===== src/rtl/fifo_pkg.sv =====
// Shared FIFO types and defaults.
// Used by the FIFO and its read controller.
package fifo_pkg;

  typedef enum logic [1:0] {
    IDLE,
    READ,
    DRAIN,
    FINISH
  } state_t;

  localparam int SKID_DEPTH = 3;
  localparam int DATA_WIDTH = 4;
  localparam int CNT_WIDTH  = 8;

  // Advance a skid pointer, wrapping 2 -> 0.
  function automatic logic [1:0] ptr_inc(
    input logic [1:0] p
  );
    return (p == 2'd2) ? 2'd0 : p + 2'd1;
  endfunction

endpackage


===== src/rtl/skid_buf3.sv =====
// 3-entry circular skid buffer.
// Absorbs the FIFO's registered read latency.
module skid_buf3
  import fifo_pkg::*;
#(
  parameter int data_width = DATA_WIDTH
) (
  input  logic                  i_clk,
  input  logic                  i_rst,
  input  logic                  i_push,
  input  logic [data_width-1:0] i_din,
  input  logic                  i_pop,
  output logic [data_width-1:0] o_dout,
  output logic [1:0]            o_occ
);

  logic [data_width-1:0] r_mem [SKID_DEPTH];
  logic [1:0]            r_wptr;
  logic [1:0]            r_rptr;
  logic [1:0]            r_occ;

  // Storage, pointers and occupancy; push+pop keeps occ.
  always_ff @(posedge i_clk) begin
    if (i_rst) begin
      for (int i = 0; i < SKID_DEPTH; i++) begin
        r_mem[i] <= '0;
      end
      r_wptr <= '0;
      r_rptr <= '0;
      r_occ  <= '0;
    end else begin
      if (i_push) begin
        r_mem[r_wptr] <= i_din;
        r_wptr        <= ptr_inc(r_wptr);
      end
      if (i_pop) begin
        r_rptr <= ptr_inc(r_rptr);
      end
      unique case ({i_push, i_pop})
        2'b10:   r_occ <= r_occ + 2'd1;
        2'b01:   r_occ <= r_occ - 2'd1;
        default: r_occ <= r_occ;
      endcase
    end
  end

  assign o_dout = r_mem[r_rptr];
  assign o_occ  = r_occ;

endmodule


===== src/rtl/fifo_reader.sv =====
// Read-side controller for the single-clock FIFO.
// Drains a burst into a valid/ready stream.
module fifo_reader
  import fifo_pkg::*;
#(
  parameter int data_width = DATA_WIDTH,
  parameter int cnt_width  = CNT_WIDTH
) (
  input  logic                  clk,
  input  logic                  rst,
  input  logic                  start,
  input  logic [cnt_width-1:0]  burst_len,
  input  logic                  fifo_empty,
  output logic                  fifo_re,
  input  logic [data_width-1:0] fifo_rdata,
  output logic                  m_valid,
  input  logic                  m_ready,
  output logic [data_width-1:0] m_data,
  output logic                  busy,
  output logic                  done
);

  state_t               r_state;
  state_t               w_next;
  logic [cnt_width-1:0] r_len;
  logic [cnt_width-1:0] r_remaining;
  logic [cnt_width-1:0] r_delivered;
  logic [cnt_width-1:0] w_dlv_nx;
  logic                 r_inflight;
  logic [1:0]           w_occ;
  logic [2:0]           w_fill;
  logic                 w_room;
  logic                 w_xfer;
  logic                 w_re;

  skid_buf3 #(
    .data_width(data_width)
  ) u_skid (
    .i_clk  (clk),
    .i_rst  (rst),
    .i_push (r_inflight),
    .i_din  (fifo_rdata),
    .i_pop  (w_xfer),
    .o_dout (m_data),
    .o_occ  (w_occ)
  );

  assign w_fill   = {1'b0, w_occ} + {2'b00, r_inflight};
  assign w_room   = w_fill < 3'(SKID_DEPTH);
  assign m_valid  = (w_occ != 2'd0);
  assign w_xfer   = m_valid && m_ready;
  assign w_dlv_nx = r_delivered + cnt_width'(1);
  assign fifo_re  = w_re;

  // State register.
  always_ff @(posedge clk) begin
    if (rst) begin
      r_state <= IDLE;
    end else begin
      r_state <= w_next;
    end
  end

  // Next state, read enable and status outputs.
  always_comb begin
    w_next = r_state;
    w_re   = 1'b0;
    busy   = 1'b1;
    done   = 1'b0;
    unique case (r_state)
      IDLE: begin
        busy = 1'b0;
        if (start) begin
          w_next = (burst_len != '0) ? READ : FINISH;
        end
      end
      READ: begin
        w_re = !fifo_empty && w_room &&
               (r_remaining != '0);
        if (w_re && r_remaining == cnt_width'(1)) begin
          w_next = DRAIN;
        end
      end
      DRAIN: begin
        if (w_xfer && w_dlv_nx == r_len) begin
          w_next = FINISH;
        end
      end
      FINISH: begin
        done   = 1'b1;
        w_next = IDLE;
      end
      default: w_next = IDLE;
    endcase
  end

  // Burst counters and the read-latency tracker.
  always_ff @(posedge clk) begin
    if (rst) begin
      r_len       <= '0;
      r_remaining <= '0;
      r_delivered <= '0;
      r_inflight  <= 1'b0;
    end else begin
      r_inflight <= w_re;
      if (r_state == IDLE) begin
        if (start) begin
          r_len       <= burst_len;
          r_remaining <= burst_len;
          r_delivered <= '0;
        end
      end else begin
        if (w_re) begin
          r_remaining <= r_remaining - cnt_width'(1);
        end
        if (w_xfer) begin
          r_delivered <= w_dlv_nx;
        end
      end
    end
  end

endmodule

===== config.mk =====
export PLATFORM = asap7
export DESIGN_NAME = fifo_reader
export DESIGN_NICKNAME = d
export VERILOG_FILES = /design/src/rtl/fifo_pkg.sv /design/src/rtl/skid_buf3.sv /design/src/rtl/fifo_reader.sv
export SDC_FILE = /design/constraint.sdc
export NUM_CORES = 1
export LEC_CHECK = 0
export BUFFER_PORTS_ARGS = -buffer_cell BUFx2_ASAP7_75t_R
export CAP_MARGIN = 5
export CORE_UTILIZATION = 40
export CORNER = BC
export CTS_CLUSTER_SIZE = 24
export DETAILED_ROUTE_END_ITERATION = 8
export SKIP_CTS_REPAIR_TIMING = 1
export SLEW_MARGIN = 20
export SYNTH_ARGS = -nofsm -noshare
export SYNTH_HDL_FRONTEND = slang
export SYNTH_SLANG_ARGS = --single-unit

===== constraint.sdc =====
# times in ps, capacitances in fF
create_clock -name clk -period 235 [get_ports clk]
set_input_delay 23.5 -clock clk [delete_from_list [all_inputs] [get_ports clk]]
set_output_delay 23.5 -clock clk [all_outputs]
set_load 5 [all_outputs]

Word level (Yosys, flattened, before mapping):

Memories as Yosys holds them, arrays and structs flattened. A register that Yosys moved wholly into a read port is not among the register bits.
Cells that the tools add are included.

* register bits after elaboration: 33
* RAM bits: 12
* input port bits: 17
* output and inout port bits: 8
* logic and storage cells: 74
* memories: 1

* add/sub/neg operators: 7
* $lt $le $gt $ge: 1
* eq/ne operators: 12
* mux-type cells: 27
* reductions and logical operators: 18

Memory list
* u_skid.r_mem: depth 3, width 4, rd ports 1, clocked after Yosys merged registers in 1, wr ports 3, RTL line skid_buf3.sv:17 `logic [data_width-1:0] r_mem [SKID_DEPTH];`

Operators with widths (number)
* $mux 8: 6
* $mux 2: 9
* $reduce_bool 8->1: 2
* $eq 2x2->1 const B: 5
* $mux 1: 9
* $add 8x1->8 const B: 1
* $eq 8x1->1 const B: 1
* $eq 8x8->1: 1
* $pmux 2 s4: 1
* $reduce_bool 2->1: 4
* $sub 8x1->8 const B: 1
* $add 2x1->2 const B: 3
* $ne 2x2->1 const B: 3
* $reduce_and 2->1: 3
* $logic_and 1x1->1: 5
* $eq 2x1->1 const B: 2
* $mux 4: 1
* $pmux 2 s2: 1
* $reduce_or 4->1: 1
* $add 2x1->3: 1
* $lt 3x2->1 const B: 1
* $reduce_and 3->1: 1
* $logic_not 2->1: 1
* $sub 2x1->2 const B: 1
* $logic_not 1->1: 1

Logic depth before layout (Yosys ltp):

Gate-level depths: netlist of the first run.

* depth in word-level cells: 7
* mapped depth: 8
* gate-level depth less buffers: 7

Modules after synthesis:

From an unflattened synthesis of the first run, not the netlist that was laid out.

* cells, all modules: 324
* area, all modules: 41.626 um^2

Modules (own cells, without submodules)
* fifo_reader: instances 1, cells each 201, area each 25.602 um^2, sequential area each 7.873 um^2
* skid_buf3: instances 1, cells each 123, area each 16.023 um^2, sequential area each 6.998 um^2

Least setup slack after synthesis of the first run:

OpenSTA, ideal clock, no wires.

* kind: reg-to-reg
* start point: register r_delivered[0]
* end point: register r_state[0]
* library setup time: 15.1 ps
* arrival time: 204.5 ps
* data required time: 219.9 ps
* setup slack: 15.4 ps
* cell stages (with the launch flop): 8
* buffers on the path: 1
* period minus slack after synthesis: 219.6 ps
* cell sequence: DFFHQNx1 > BUFx6f > OR5x2 > OR2x6 > XNOR2x1 > OR5x1 > OR5x1 > AOI21x1

* longest elaborated chain between the ends: 5

RTL lines
* start: declaration: RTL line fifo_reader.sv:27 `logic [cnt_width-1:0] r_delivered;`
* start signal: assignment: RTL line fifo_reader.sv:117 `r_delivered <= w_dlv_nx;`
* $add 8x1->8: RTL line fifo_reader.sv:52 `assign w_dlv_nx = r_delivered + cnt_width'(1);`
* $eq 8x8->1: RTL line fifo_reader.sv:85 `if (w_xfer && w_dlv_nx == r_len) begin`
* $logic_and 1x1->1: RTL line fifo_reader.sv:85
* $ne 2x2->1 (no source line)
* $reduce_and 3->1 (no source line)
* end signal: assignment: RTL line fifo_reader.sv:60 `r_state <= w_next;`
* end: declaration: RTL line fifo_reader.sv:23 `state_t r_state;`

No other way between the ends.
A chain may end at the register's enable or synchronous reset.

Worst setup path after layout of the first run:

Same ends and word-level chain as after synthesis.

==> flow_summary.json, run 1 <==
{
  "clock_latency_ps": 44,
  "crit_type": "reg -> reg",
  "critPathSlowestCell": "DFFHQNx1",
  "m2Wirelength_um": 312,
  "n_antenna_cell": 0,
  "ys_types": 31,
  "avgRoutedWirePerCell_um": 1.68,
  "layout_common_cells": "DFFHQNx1, BUFx2, NAND2x1",
  "root_buffer": "BUFx2",
  "fill_cells": 542,
  "synth_compound_area_share_pct": 23.9,
  "worst-slew-pin-transition_ps": 84.0,
  "p_leak_nw": 29.0,
  "layout-drive-gt1-share_pct": 38.3,
  "cp-startpoint": "r_delivered[0]",
  "reg2regPathDepth": 6,
  "vias_per_cell": 6.56,
  "drc": 0,
  "fin_crit_ps": 223,
  "grt_max_degree": 18,
  "rows": 36,
  "design.die.area_um2": 146,
  "relSlewSlack_pct": 73.8,
  "worstPathRequired_ps": 269,
  "start_kind": "flop",
  "die_w_um": 12.1,
  "cts.sinks": 51,
  "wl_m4_um": 54,
  "yosysSeqAreaShare_pct": 36.7,
  "start_util_pct": 41.8,
  "synthesis.nets": 341,
  "vdd_ir_drop_max_v": 0.00375,
  "final_common_cell": "DFFHQNx1",
  "grt_pass1_wl_um": 1210,
  "crit_buf_inv": 0,
  "place_ws_ps": 15.6,
  "finalSetupViolations": 0,
  "critPathMaxStageDelay_ps": 52,
  "m3_length_um": 336,
  "clock_skew_ps": 4.29,
  "drt_iter0_markers": 66,
  "grt_pass1_vias": 2567,
  "r2r-end": "r_state[0]",
  "num_vias": 2821,
  "post-route-period-util_pct": 95.1,
  "cts_tree": "done",
  "power_density_nw_per_um2": 17100,
  "reg2reg_setup_slack_ps": 12,
  "syn_area_um2": 40.5,
  "cp-endpoint": "r_state[0]",
  "dr.pass1.iters": 3,
  "hpwl_um": 528,
  "nets": 374,
  "synth_comb_area_leader": "simple AND/OR/NAND/NOR gates",
  "worstPathArrival_ps": 257,
  "wirelength_um": 723,
  "slew_viol_final": 0,
  "rsz0062_at_grt": "no",
  "yosysWarningCount": 1,
  "globalplace.congestion": 0.562,
  "multi_input_area_um2": 22.3,
  "io_pins": 25,
  "track_usage_pct": 6.25,
  "status": "completed",
  "path_depth": 6,
  "fmax_mhz": 4480,
  "hold_viol": 0,
  "drv_cap": 0,
  "synth-simple-area-share_pct": 26.2,
  "critPathTopFamily": "simple AND/OR/NAND/NOR gates",
  "htree_num_levels": 2,
  "synth_xor_area_share_pct": 4.82,
  "syn_inst": 324,
  "critPathMostFrequentCell": "OR5x1",
  "portBuffers": 24,
  "cts.path.max_buffers": 2,
  "numCtsBuffers": 5,
  "ys_ff_latch": 51,
  "setup-tns-final_ps": 0,
  "gr-total-overflow": 0,
  "syn_avg_cell_area_um2": 0.125,
  "path_clk_slew_ps": 35,
  "reg2reg_from": "r_delivered[0]",
  "cp-end-kind": "flop",
  "ant_nets": 0,
  "synth-adder-area-share_pct": 0,
  "syn2layout_area_growth_pct": 11.3,
  "hp-class": "in -> reg",
  "core_um2": 97.1,
  "die_h_um": 12.1,
  "fin_ws_ps": 11.6,
  "cp_max_fo": 5,
  "regArea_um2": 14.9,
  "crit_chain": "OR5x2 > OR2x6 > XNOR2x1 > OR5x1 > OR5x1 > AOI21x1"
}
[sequential cells by signal (all words and copies together), names as in the netlist, named ones only]
signal,count
u_skid.r_rptr,2
u_skid.r_mem,16
u_skid.r_wptr,2
r_remaining,8
u_skid.o_occ,2
r_inflight,1
r_len,8
r_state,2
r_delivered,8
[area by class of cell]
type | instances | area share, %
timing repair buffer | 48 | 8.27
clock buffer | 6 | 1.07
tap | 72 | 4.65
sequential | 51 | 33.0
inverter | 33 | 3.20
clock inverter | 2 | 0.420
multi-input combinational | 218 | 49.4
[metrics by stage]
| step | hold slack, ps | util [%] | power (mW) | area [um2] | std cells |
|---|---|---|---|---|---|
| 2_1_floorplan | 29.1 | - | 0.587 | 40.5 | 324 |
| 3_3_place_gp | 44.0 | 44.8 | 0.618 | 43.6 | 410 |
| 3_5_place_dp | 44.3 | 44.8 | 0.618 | 43.6 | 410 |
| 4_1_cts | -7.50 | 45.5 | 0.771 | 44.2 | 418 |
| 5_1_grt | -0.0928 | 46.5 | 0.795 | 45.1 | 430 |
| 6_report | 2.35 | 46.5 | 0.771 | 45.1 | 430 |
[routing by layer]
metal  track usage [%]  up-vias  share of wire [%]
M5                1.94        0                2.8
M2                15.5     1520                 43
M3                11.4      116                 46
M1                   -     1169                  -
M4                1.82       16                7.5
M6                   0        0                  0
M7                   0        -                  0
[worst min-delay path by stage]
stage | from | endpoint | depth (start not counted)
4_1_cts | fifo_rdata[2] | u_skid.r_mem[3][2] | 2
6_report | burst_len[1] | r_len[1] | 2
3_5_place_dp | fifo_rdata[2] | u_skid.r_mem[3][2] | 2
3_3_place_gp | fifo_rdata[0] | u_skid.r_mem[3][0] | 2
2_1_floorplan | fifo_rdata[0] | u_skid.r_mem[3][0] | 1
5_1_grt | burst_len[1] | r_len[1] | 2
[cells in the mapped netlist]
master	instances	area, um2
AND2x2	8	0.700
AND3x1	11	0.962
AND4x1	7	0.714
AND5x1	2	0.233
AO21x1	24	2.10
AO32x1	2	0.233
AOI21x1	10	1.17
BUFx2	16	1.17
BUFx3	1	0.0875
BUFx4f	1	0.117
BUFx6f	4	0.583
DFFHQNx1	51	14.9
INVx1	33	1.44
NAND2x1	39	3.41
NOR2x1	18	1.57
OA211x2	29	3.38
OA21x2	19	1.94
OAI21x1	5	0.583
OAI22x1	2	0.292
OR2x2	6	0.525
OR2x4	1	0.117
OR2x6	1	0.175
OR3x1	9	0.787
OR3x2	4	0.408
OR3x4	1	0.131
OR4x1	4	0.408
OR5x1	3	0.350
OR5x2	1	0.131
XNOR2x1	2	0.350
XNOR2x2	6	0.962
XOR2x2	4	0.642
[cells by family (layout without fill, tap and decap cells)]
| group | after synthesis | after routing |
|---|---|---|
| AND/OR/NAND/NOR | 115 | 115 |
| AO/OA/AOI/OAI | 91 | 91 |
| buffers and inverters | 55 | 89 |
| flip-flops | 51 | 51 |
| XOR/XNOR | 12 | 12 |
[power by group]
group | leakage (nW) | switching, mW | internal [mW]
logic | 20.3 | 0.114 | 0.112
registers | 8.29 | 0.0239 | 0.361
clock network | 0.451 | 0.114 | 0.0465
total | 29.0 | 0.252 | 0.519
Power figures use the tool's default switching activity.
==> run 2, diff against run 1 <==
Settings changed: SYNTH_HIERARCHICAL set to 1, SYNTH_MINIMUM_KEEP_SIZE set to 0.
Clock period 235 ps to 210 ps, I/O delays scaled along.
==> run 2 against run 1 <==
The flow now finishes with violations (negative setup slack). Clock power rose by 25%. Non-clock buffer count rose by 14. Worst hold slack better by 0.79 ps. Routed wire length grew 5.7%. Sequential share of layout area is 1.5 points lower. Critical endpoint is now fifo_re. Largest power group unchanged. Highest routed layer unchanged.
==> flow_summary.json, run 2 <==
{
  "reg2reg_from": "r_delivered[0]",
  "power.total_mw": 1.03,
  "start_util_pct": 41.0,
  "drc": 0,
  "grt_pass1_wl_um": 1220,
  "status": "complete, but fails checks",
  "post-route-period-util_pct": 102,
  "root_buffer": "BUFx2",
  "yosysWarningCount": 33,
  "gr-total-overflow": 0,
  "worstPathRequired_ps": 189,
  "crit_chain": "AND4x2 > AND5x1 > OR4x2 > INVx2 > BUFx6f",
  "cts.sinks": 51,
  "slew_viol_final": 0,
  "r2r-end": "r_state[0]",
  "final_common_cell": "DFFHQNx1",
  "ant_nets": 0,
  "largest_reg_flops": 16,
  "power_density_nw_per_um2": 21700,
  "placed_area_um2": 44.8,
  "clock_skew_ps": 4.13,
  "synth_area_leaders": "DFFHQNx1, OA211x2, NAND2x1",
  "layout_common_cells": "DFFHQNx1, BUFx2, NAND2x1",
  "die_h_um": 12.2,
  "regMostFlops": "u_skid/r_mem",
  "worstPathArrival_ps": 193,
  "crit_type": "reg -> out",
  "dr.pass1.iters": 4,
  "n_antenna_cell": 0,
  "worst-slew-pin-transition_ps": 71.8,
  "m2Wirelength_um": 334,
  "htree_num_levels": 2,
  "postLayoutCellArea_um2": 47.4,
  "fin_crit_ps": 214,
  "rsz0062_at_grt": "yes",
  "track_usage_pct": 6.23,
  "reg2regPathDepth": 6,
  "globalplace.congestion": 0.533,
  "p_leak_nw": 30.6,
  "synth_flop_cell": "DFFHQNx1",
  "vdd_ir_drop_max_v": 0.00492,
  "drv_cap": 0,
  "grt_pass1_vias": 2666,
  "path_clk_slew_ps": 36,
  "place_ws_ps": 14.2,
  "synth_top_area_share_pct": 35.7,
  "nets": 389,
  "syn_area_um2": 41.6,
  "cts_tree": "done",
  "violations": "negative setup slack",
  "reg2reg_setup_slack_ps": 12,
  "relSlewSlack_pct": 77.6,
  "fmax_mhz": 4680,
  "num_vias": 2929,
  "hold_start": "fifo_rdata[2]",
  "yosysTopAreaCell": "DFFHQNx1",
  "design.die.area_um2": 149,
  "grt_max_degree": 18,
  "syn_avg_cell_area_um2": 0.128,
  "drt_iter0_markers": 100,
  "avgRoutedWirePerCell_um": 1.71,
  "m3_length_um": 360,
  "layout-drive-gt1-share_pct": 42.4,
  "yosysMostFrequentCell": "DFFHQNx1",
  "synth_commonest_cells": "DFFHQNx1, NAND2x1, INVx1, OA211x2",
  "hold_viol": 0,
  "numCtsBuffers": 5,
  "hp-class": "in -> reg",
  "clock_latency_ps": 44,
  "ys_ff_latch": 51,
  "start_kind": "flop",
  "critPathSlowestCell": "DFFHQNx1",
  "wl_m4_um": 44,
  "cp_max_fo": 4,
  "critPathTopFamily": "simple AND/OR/NAND/NOR gates",
  "top_layer_used": "M5",
  "synthesis.nets": 341,
  "die_w_um": 12.2,
  "finalSetupViolations": 1,
  "io_pins": 25,
  "rows": 37,
  "critPathMaxStageDelay_ps": 50,
  "ys_types": 37,
  "cts.path.max_buffers": 2,
  "holdWs_ps": 3.14,
  "core_um2": 101,
  "hold_depth": 3,
  "wirelength_um": 764,
  "crit_buf_inv": 2,
  "syn_inst": 324,
  "fin_ws_ps": -3.65,
  "hpwl_um": 535,
  "min_to": "u_skid/r_mem[3][2]",
  "portBuffers": 24,
  "vias_per_cell": 6.55,
  "async_reset_ff_share_pct": 0,
  "cp-end-kind": "output pin",
  "syn2layout_area_growth_pct": 13.8,
  "yosysSeqAreaShare_pct": 35.7
}
-- run 2: cell count changes in the layout (fill, tap and decap cells not counted), moves of 6 or more --
| cell | previous run | this run |
|---|---|---|
| NOR2x1 | 18 | 24 |
| AO32x1 | 2 | 9 |
| BUFx3 | 11 | 23 |
| XNOR2x2 | 6 | 14 |
-- run 2: power breakdown --
| part | total [mW] | internal (mW) | switching (mW) |
|---|---|---|---|
| clock network | 0.200 | 0.0728 | 0.127 |
| registers | 0.461 | 0.425 | 0.0354 |
| logic | 0.366 | 0.189 | 0.177 |
| total | 1.03 | 0.687 | 0.340 |
-- run 2: final cells by class --
| class | instances | area (um2) |
|---|---|---|
| multi-input combinational | 218 | 23.0 |
| fill | 547 | 54.1 |
| tap | 74 | 2.16 |
| inverter | 34 | 1.57 |
| sequential | 51 | 14.9 |
| timing repair buffer | 62 | 4.97 |
| clock buffer | 6 | 0.598 |
| clock inverter | 2 | 0.175 |
-- run 2: metrics by stage --
step	utilization, %	setup TNS [ps]	cells
floorplan	-	0	324
global placement	44.2	0	418
detailed placement	44.2	0	418
CTS	44.9	-28.5	426
global route	46.7	-9.96	447
finish	46.7	-3.65	447
-- run 2: cells by family after synthesis --
group                     count (synthesis)  synth area share [%]
AOI/OAI and AO/OA                        94                  24.9
and+or+nand+nor                         107                  23.7
buffers and inverters                    55                  9.07
DFF                                      51                  35.7
xor gates and xnor gates                 17                  6.55
-- run 2: routing by layer --
metal,global-route usage [%],vias up
M1,-,1216
M2,15.0,1579
M3,11.8,113
M4,1.63,21
M5,2.10,0
M6,0,0
M7,0,-
-- run 2: tightest hold or removal path: stages --
cell and delay (ps):
BUFx2 10, BUFx2 14, OA21x2 16
-- run 2: worst max path at each step --
stage	cells after the start	slack, ps	to	startpoint
after floorplan	6	20	r_remaining[1]	r_remaining[3]
final	5	-4	fifo_re	r_remaining[4]
after global placement	6	16	r_state[0]	r_delivered[0]
after global routing	5	-10	fifo_re	r_remaining[4]
after CTS	5	-28	fifo_re	r_remaining[4]
after detailed placement	6	14	r_state[0]	r_delivered[0]
==> run 3, diff against run 2 <==
Settings changed: CELL_PAD_IN_SITES_DETAIL_PLACEMENT set to 0, CELL_PAD_IN_SITES_GLOBAL_PLACEMENT set to 1, PLACE_DENSITY_LB_ADDON set to 0.1.
==> run 3 against run 2 <==
The flow now finishes without violations. Sequential share of layout area grew 0.057 points. Flip-flop and latch count is the same. Via count shrank 1.2%. Clock skew grew 0.12 ps. Die area is the same. Sequential power is essentially flat. Final cell count shrank 0.67%. Worst hold slack gained 1.7 ps. Power grew 4.0%.
==> flow_summary.json, run 3 (same netlist as run 2, synthesis figures left out) <==
{
  "status": "completed",
  "start_util_pct": 41.0,
  "grt_pass1_wl_um": 1260,
  "worstPathArrival_ps": 188,
  "busiest_layer": "M2",
  "globalplace.congestion": 0.506,
  "relSlewSlack_pct": 72.3,
  "p_leak_nw": 30.4,
  "cts.sinks": 51,
  "design.die.area_um2": 149,
  "n_antenna_cell": 0,
  "grt_pass1_vias": 2687,
  "drc": 0,
  "crit_chain": "AND4x2 > AND5x1 > OR4x2 > INVx1 > BUFx3",
  "hold_viol": 0,
  "cts_tree": "done",
  "die_w_um": 12.2,
  "fin_crit_ps": 209,
  "portBuffers": 24,
  "vias_per_cell": 6.52,
  "track_usage_pct": 6.35,
  "worstPathRequired_ps": 189,
  "drv_cap": 0,
  "layout-drive-gt1-share_pct": 41.4,
  "finalSetupViolations": 0,
  "vdd_ir_drop_max_v": 0.00707,
  "fin_util_pct": 46.6,
  "cp-end-kind": "output pin",
  "reg2reg_setup_slack_ps": 11,
  "wirelength_um": 757,
  "crit_type": "reg -> out",
  "rows": 37,
  "gr-total-overflow": 0,
  "path_clk_slew_ps": 35,
  "largest_reg_flops": 16,
  "wl_m4_um": 48,
  "num_vias": 2894,
  "avgRoutedWirePerCell_um": 1.70,
  "syn2layout_area_growth_pct": 13.4,
  "post-route-period-util_pct": 99.7,
  "core_um2": 101,
  "worst-slew-pin-transition_ps": 88.7,
  "ant_nets": 0,
  "die_h_um": 12.2,
  "regMostFlops": "u_skid/r_mem",
  "numCtsBuffers": 5,
  "root_buffer": "BUFx2",
  "fill_cells": 559,
  "dr.pass1.iters": 4,
  "use_m2_pct": 14.7,
  "grt.m4_usage_pct": 1.79,
  "clock_skew_ps": 4.24,
  "fmax_mhz": 4770,
  "grt_max_degree": 26,
  "gr-usage-m3_pct": 13.2,
  "nets": 386,
  "multi_input_area_um2": 23.0,
  "critPathMaxStageDelay_ps": 47,
  "power_density_nw_per_um2": 22600,
  "start_kind": "flop",
  "slew_viol_final": 0,
  "drt_iter0_markers": 59,
  "hpwl_um": 548,
  "m2Wirelength_um": 319,
  "layout_common_cells": "DFFHQNx1, BUFx2, NAND2x1",
  "cts.path.max_buffers": 2,
  "clock_latency_ps": 43,
  "m3_length_um": 378,
  "rsz0062_at_grt": "yes",
  "final_common_cell": "DFFHQNx1",
  "htree_num_levels": 2,
  "power.total_mw": 1.07,
  "hp-class": "in -> reg",
  "cp_max_fo": 4,
  "io_pins": 25,
  "critPathSlowestCell": "DFFHQNx1",
  "regArea_um2": 14.9
}
[run 3: changes by cell type in the layout (fill, tap and decap cells not counted), sizes merged]
cell  delta
INV      -2
BUF      -1
[run 3: final timing paths]
kind / from / endpoint / depth (start not counted)
worst min register to register: u_skid/r_mem[3][3] / u_skid/r_mem[3][3] / 2
worst max register to register: r_delivered[0] / r_state[0] / 6
worst min-delay path: fifo_rdata[0] / u_skid/r_mem[3][0] / 3
worst max-delay path: r_remaining[2] / fifo_re / 5
[run 3: routing by layer]
metal | vias to the layer above | share of wire, %
M7 | - | 0
M6 | 0 | 0
M1 | 1210 | -
M3 | 96 | 50
M5 | 0 | 1.5
M2 | 1573 | 42
M4 | 15 | 6.3
[run 3: power breakdown]
part           switching, mW  leakage, nW  internal, mW
registers             0.0342         8.29         0.424
logic                  0.178         21.2         0.190
clock network          0.123        0.848         0.119
[run 3: critical path, delay by kind of cell, from the launching register on]
kind | cells | cell delay [ps]
DFF | 1 | 47
buffers and inverters | 2 | 22
and+or+nand+nor | 3 | 76
[run 3: layout make-up]
| cell class | instances | area share [%] |
|---|---|---|
| Sequential cell | 51 | 31.5 |
| Multi-Input combinational cell | 218 | 48.7 |
| Inverter | 34 | 3.30 |
| Timing Repair Buffer | 59 | 9.76 |
| Clock buffer | 8 | 2.19 |
| Tap cell | 74 | 4.57 |
[run 3: metrics by stage]
| step | worst slack, ps | setup TNS, ps | hold slack [ps] | area (um2) | std cells |
|---|---|---|---|---|---|
| after global routing | -6.43 | -6.43 | 1.85 | 47.2 | 444 |
| after CTS | -25.0 | -25.0 | -8.05 | 45.5 | 422 |
| final | 0.566 | 0 | 4.85 | 47.2 | 444 |
| after global placement | 11.0 | 0 | 41.5 | 44.5 | 414 |
| after floorplan | 20.0 | 0 | 17.3 | 41.6 | 324 |
| after detailed placement | 9.71 | 0 | 41.6 | 44.5 | 414 |
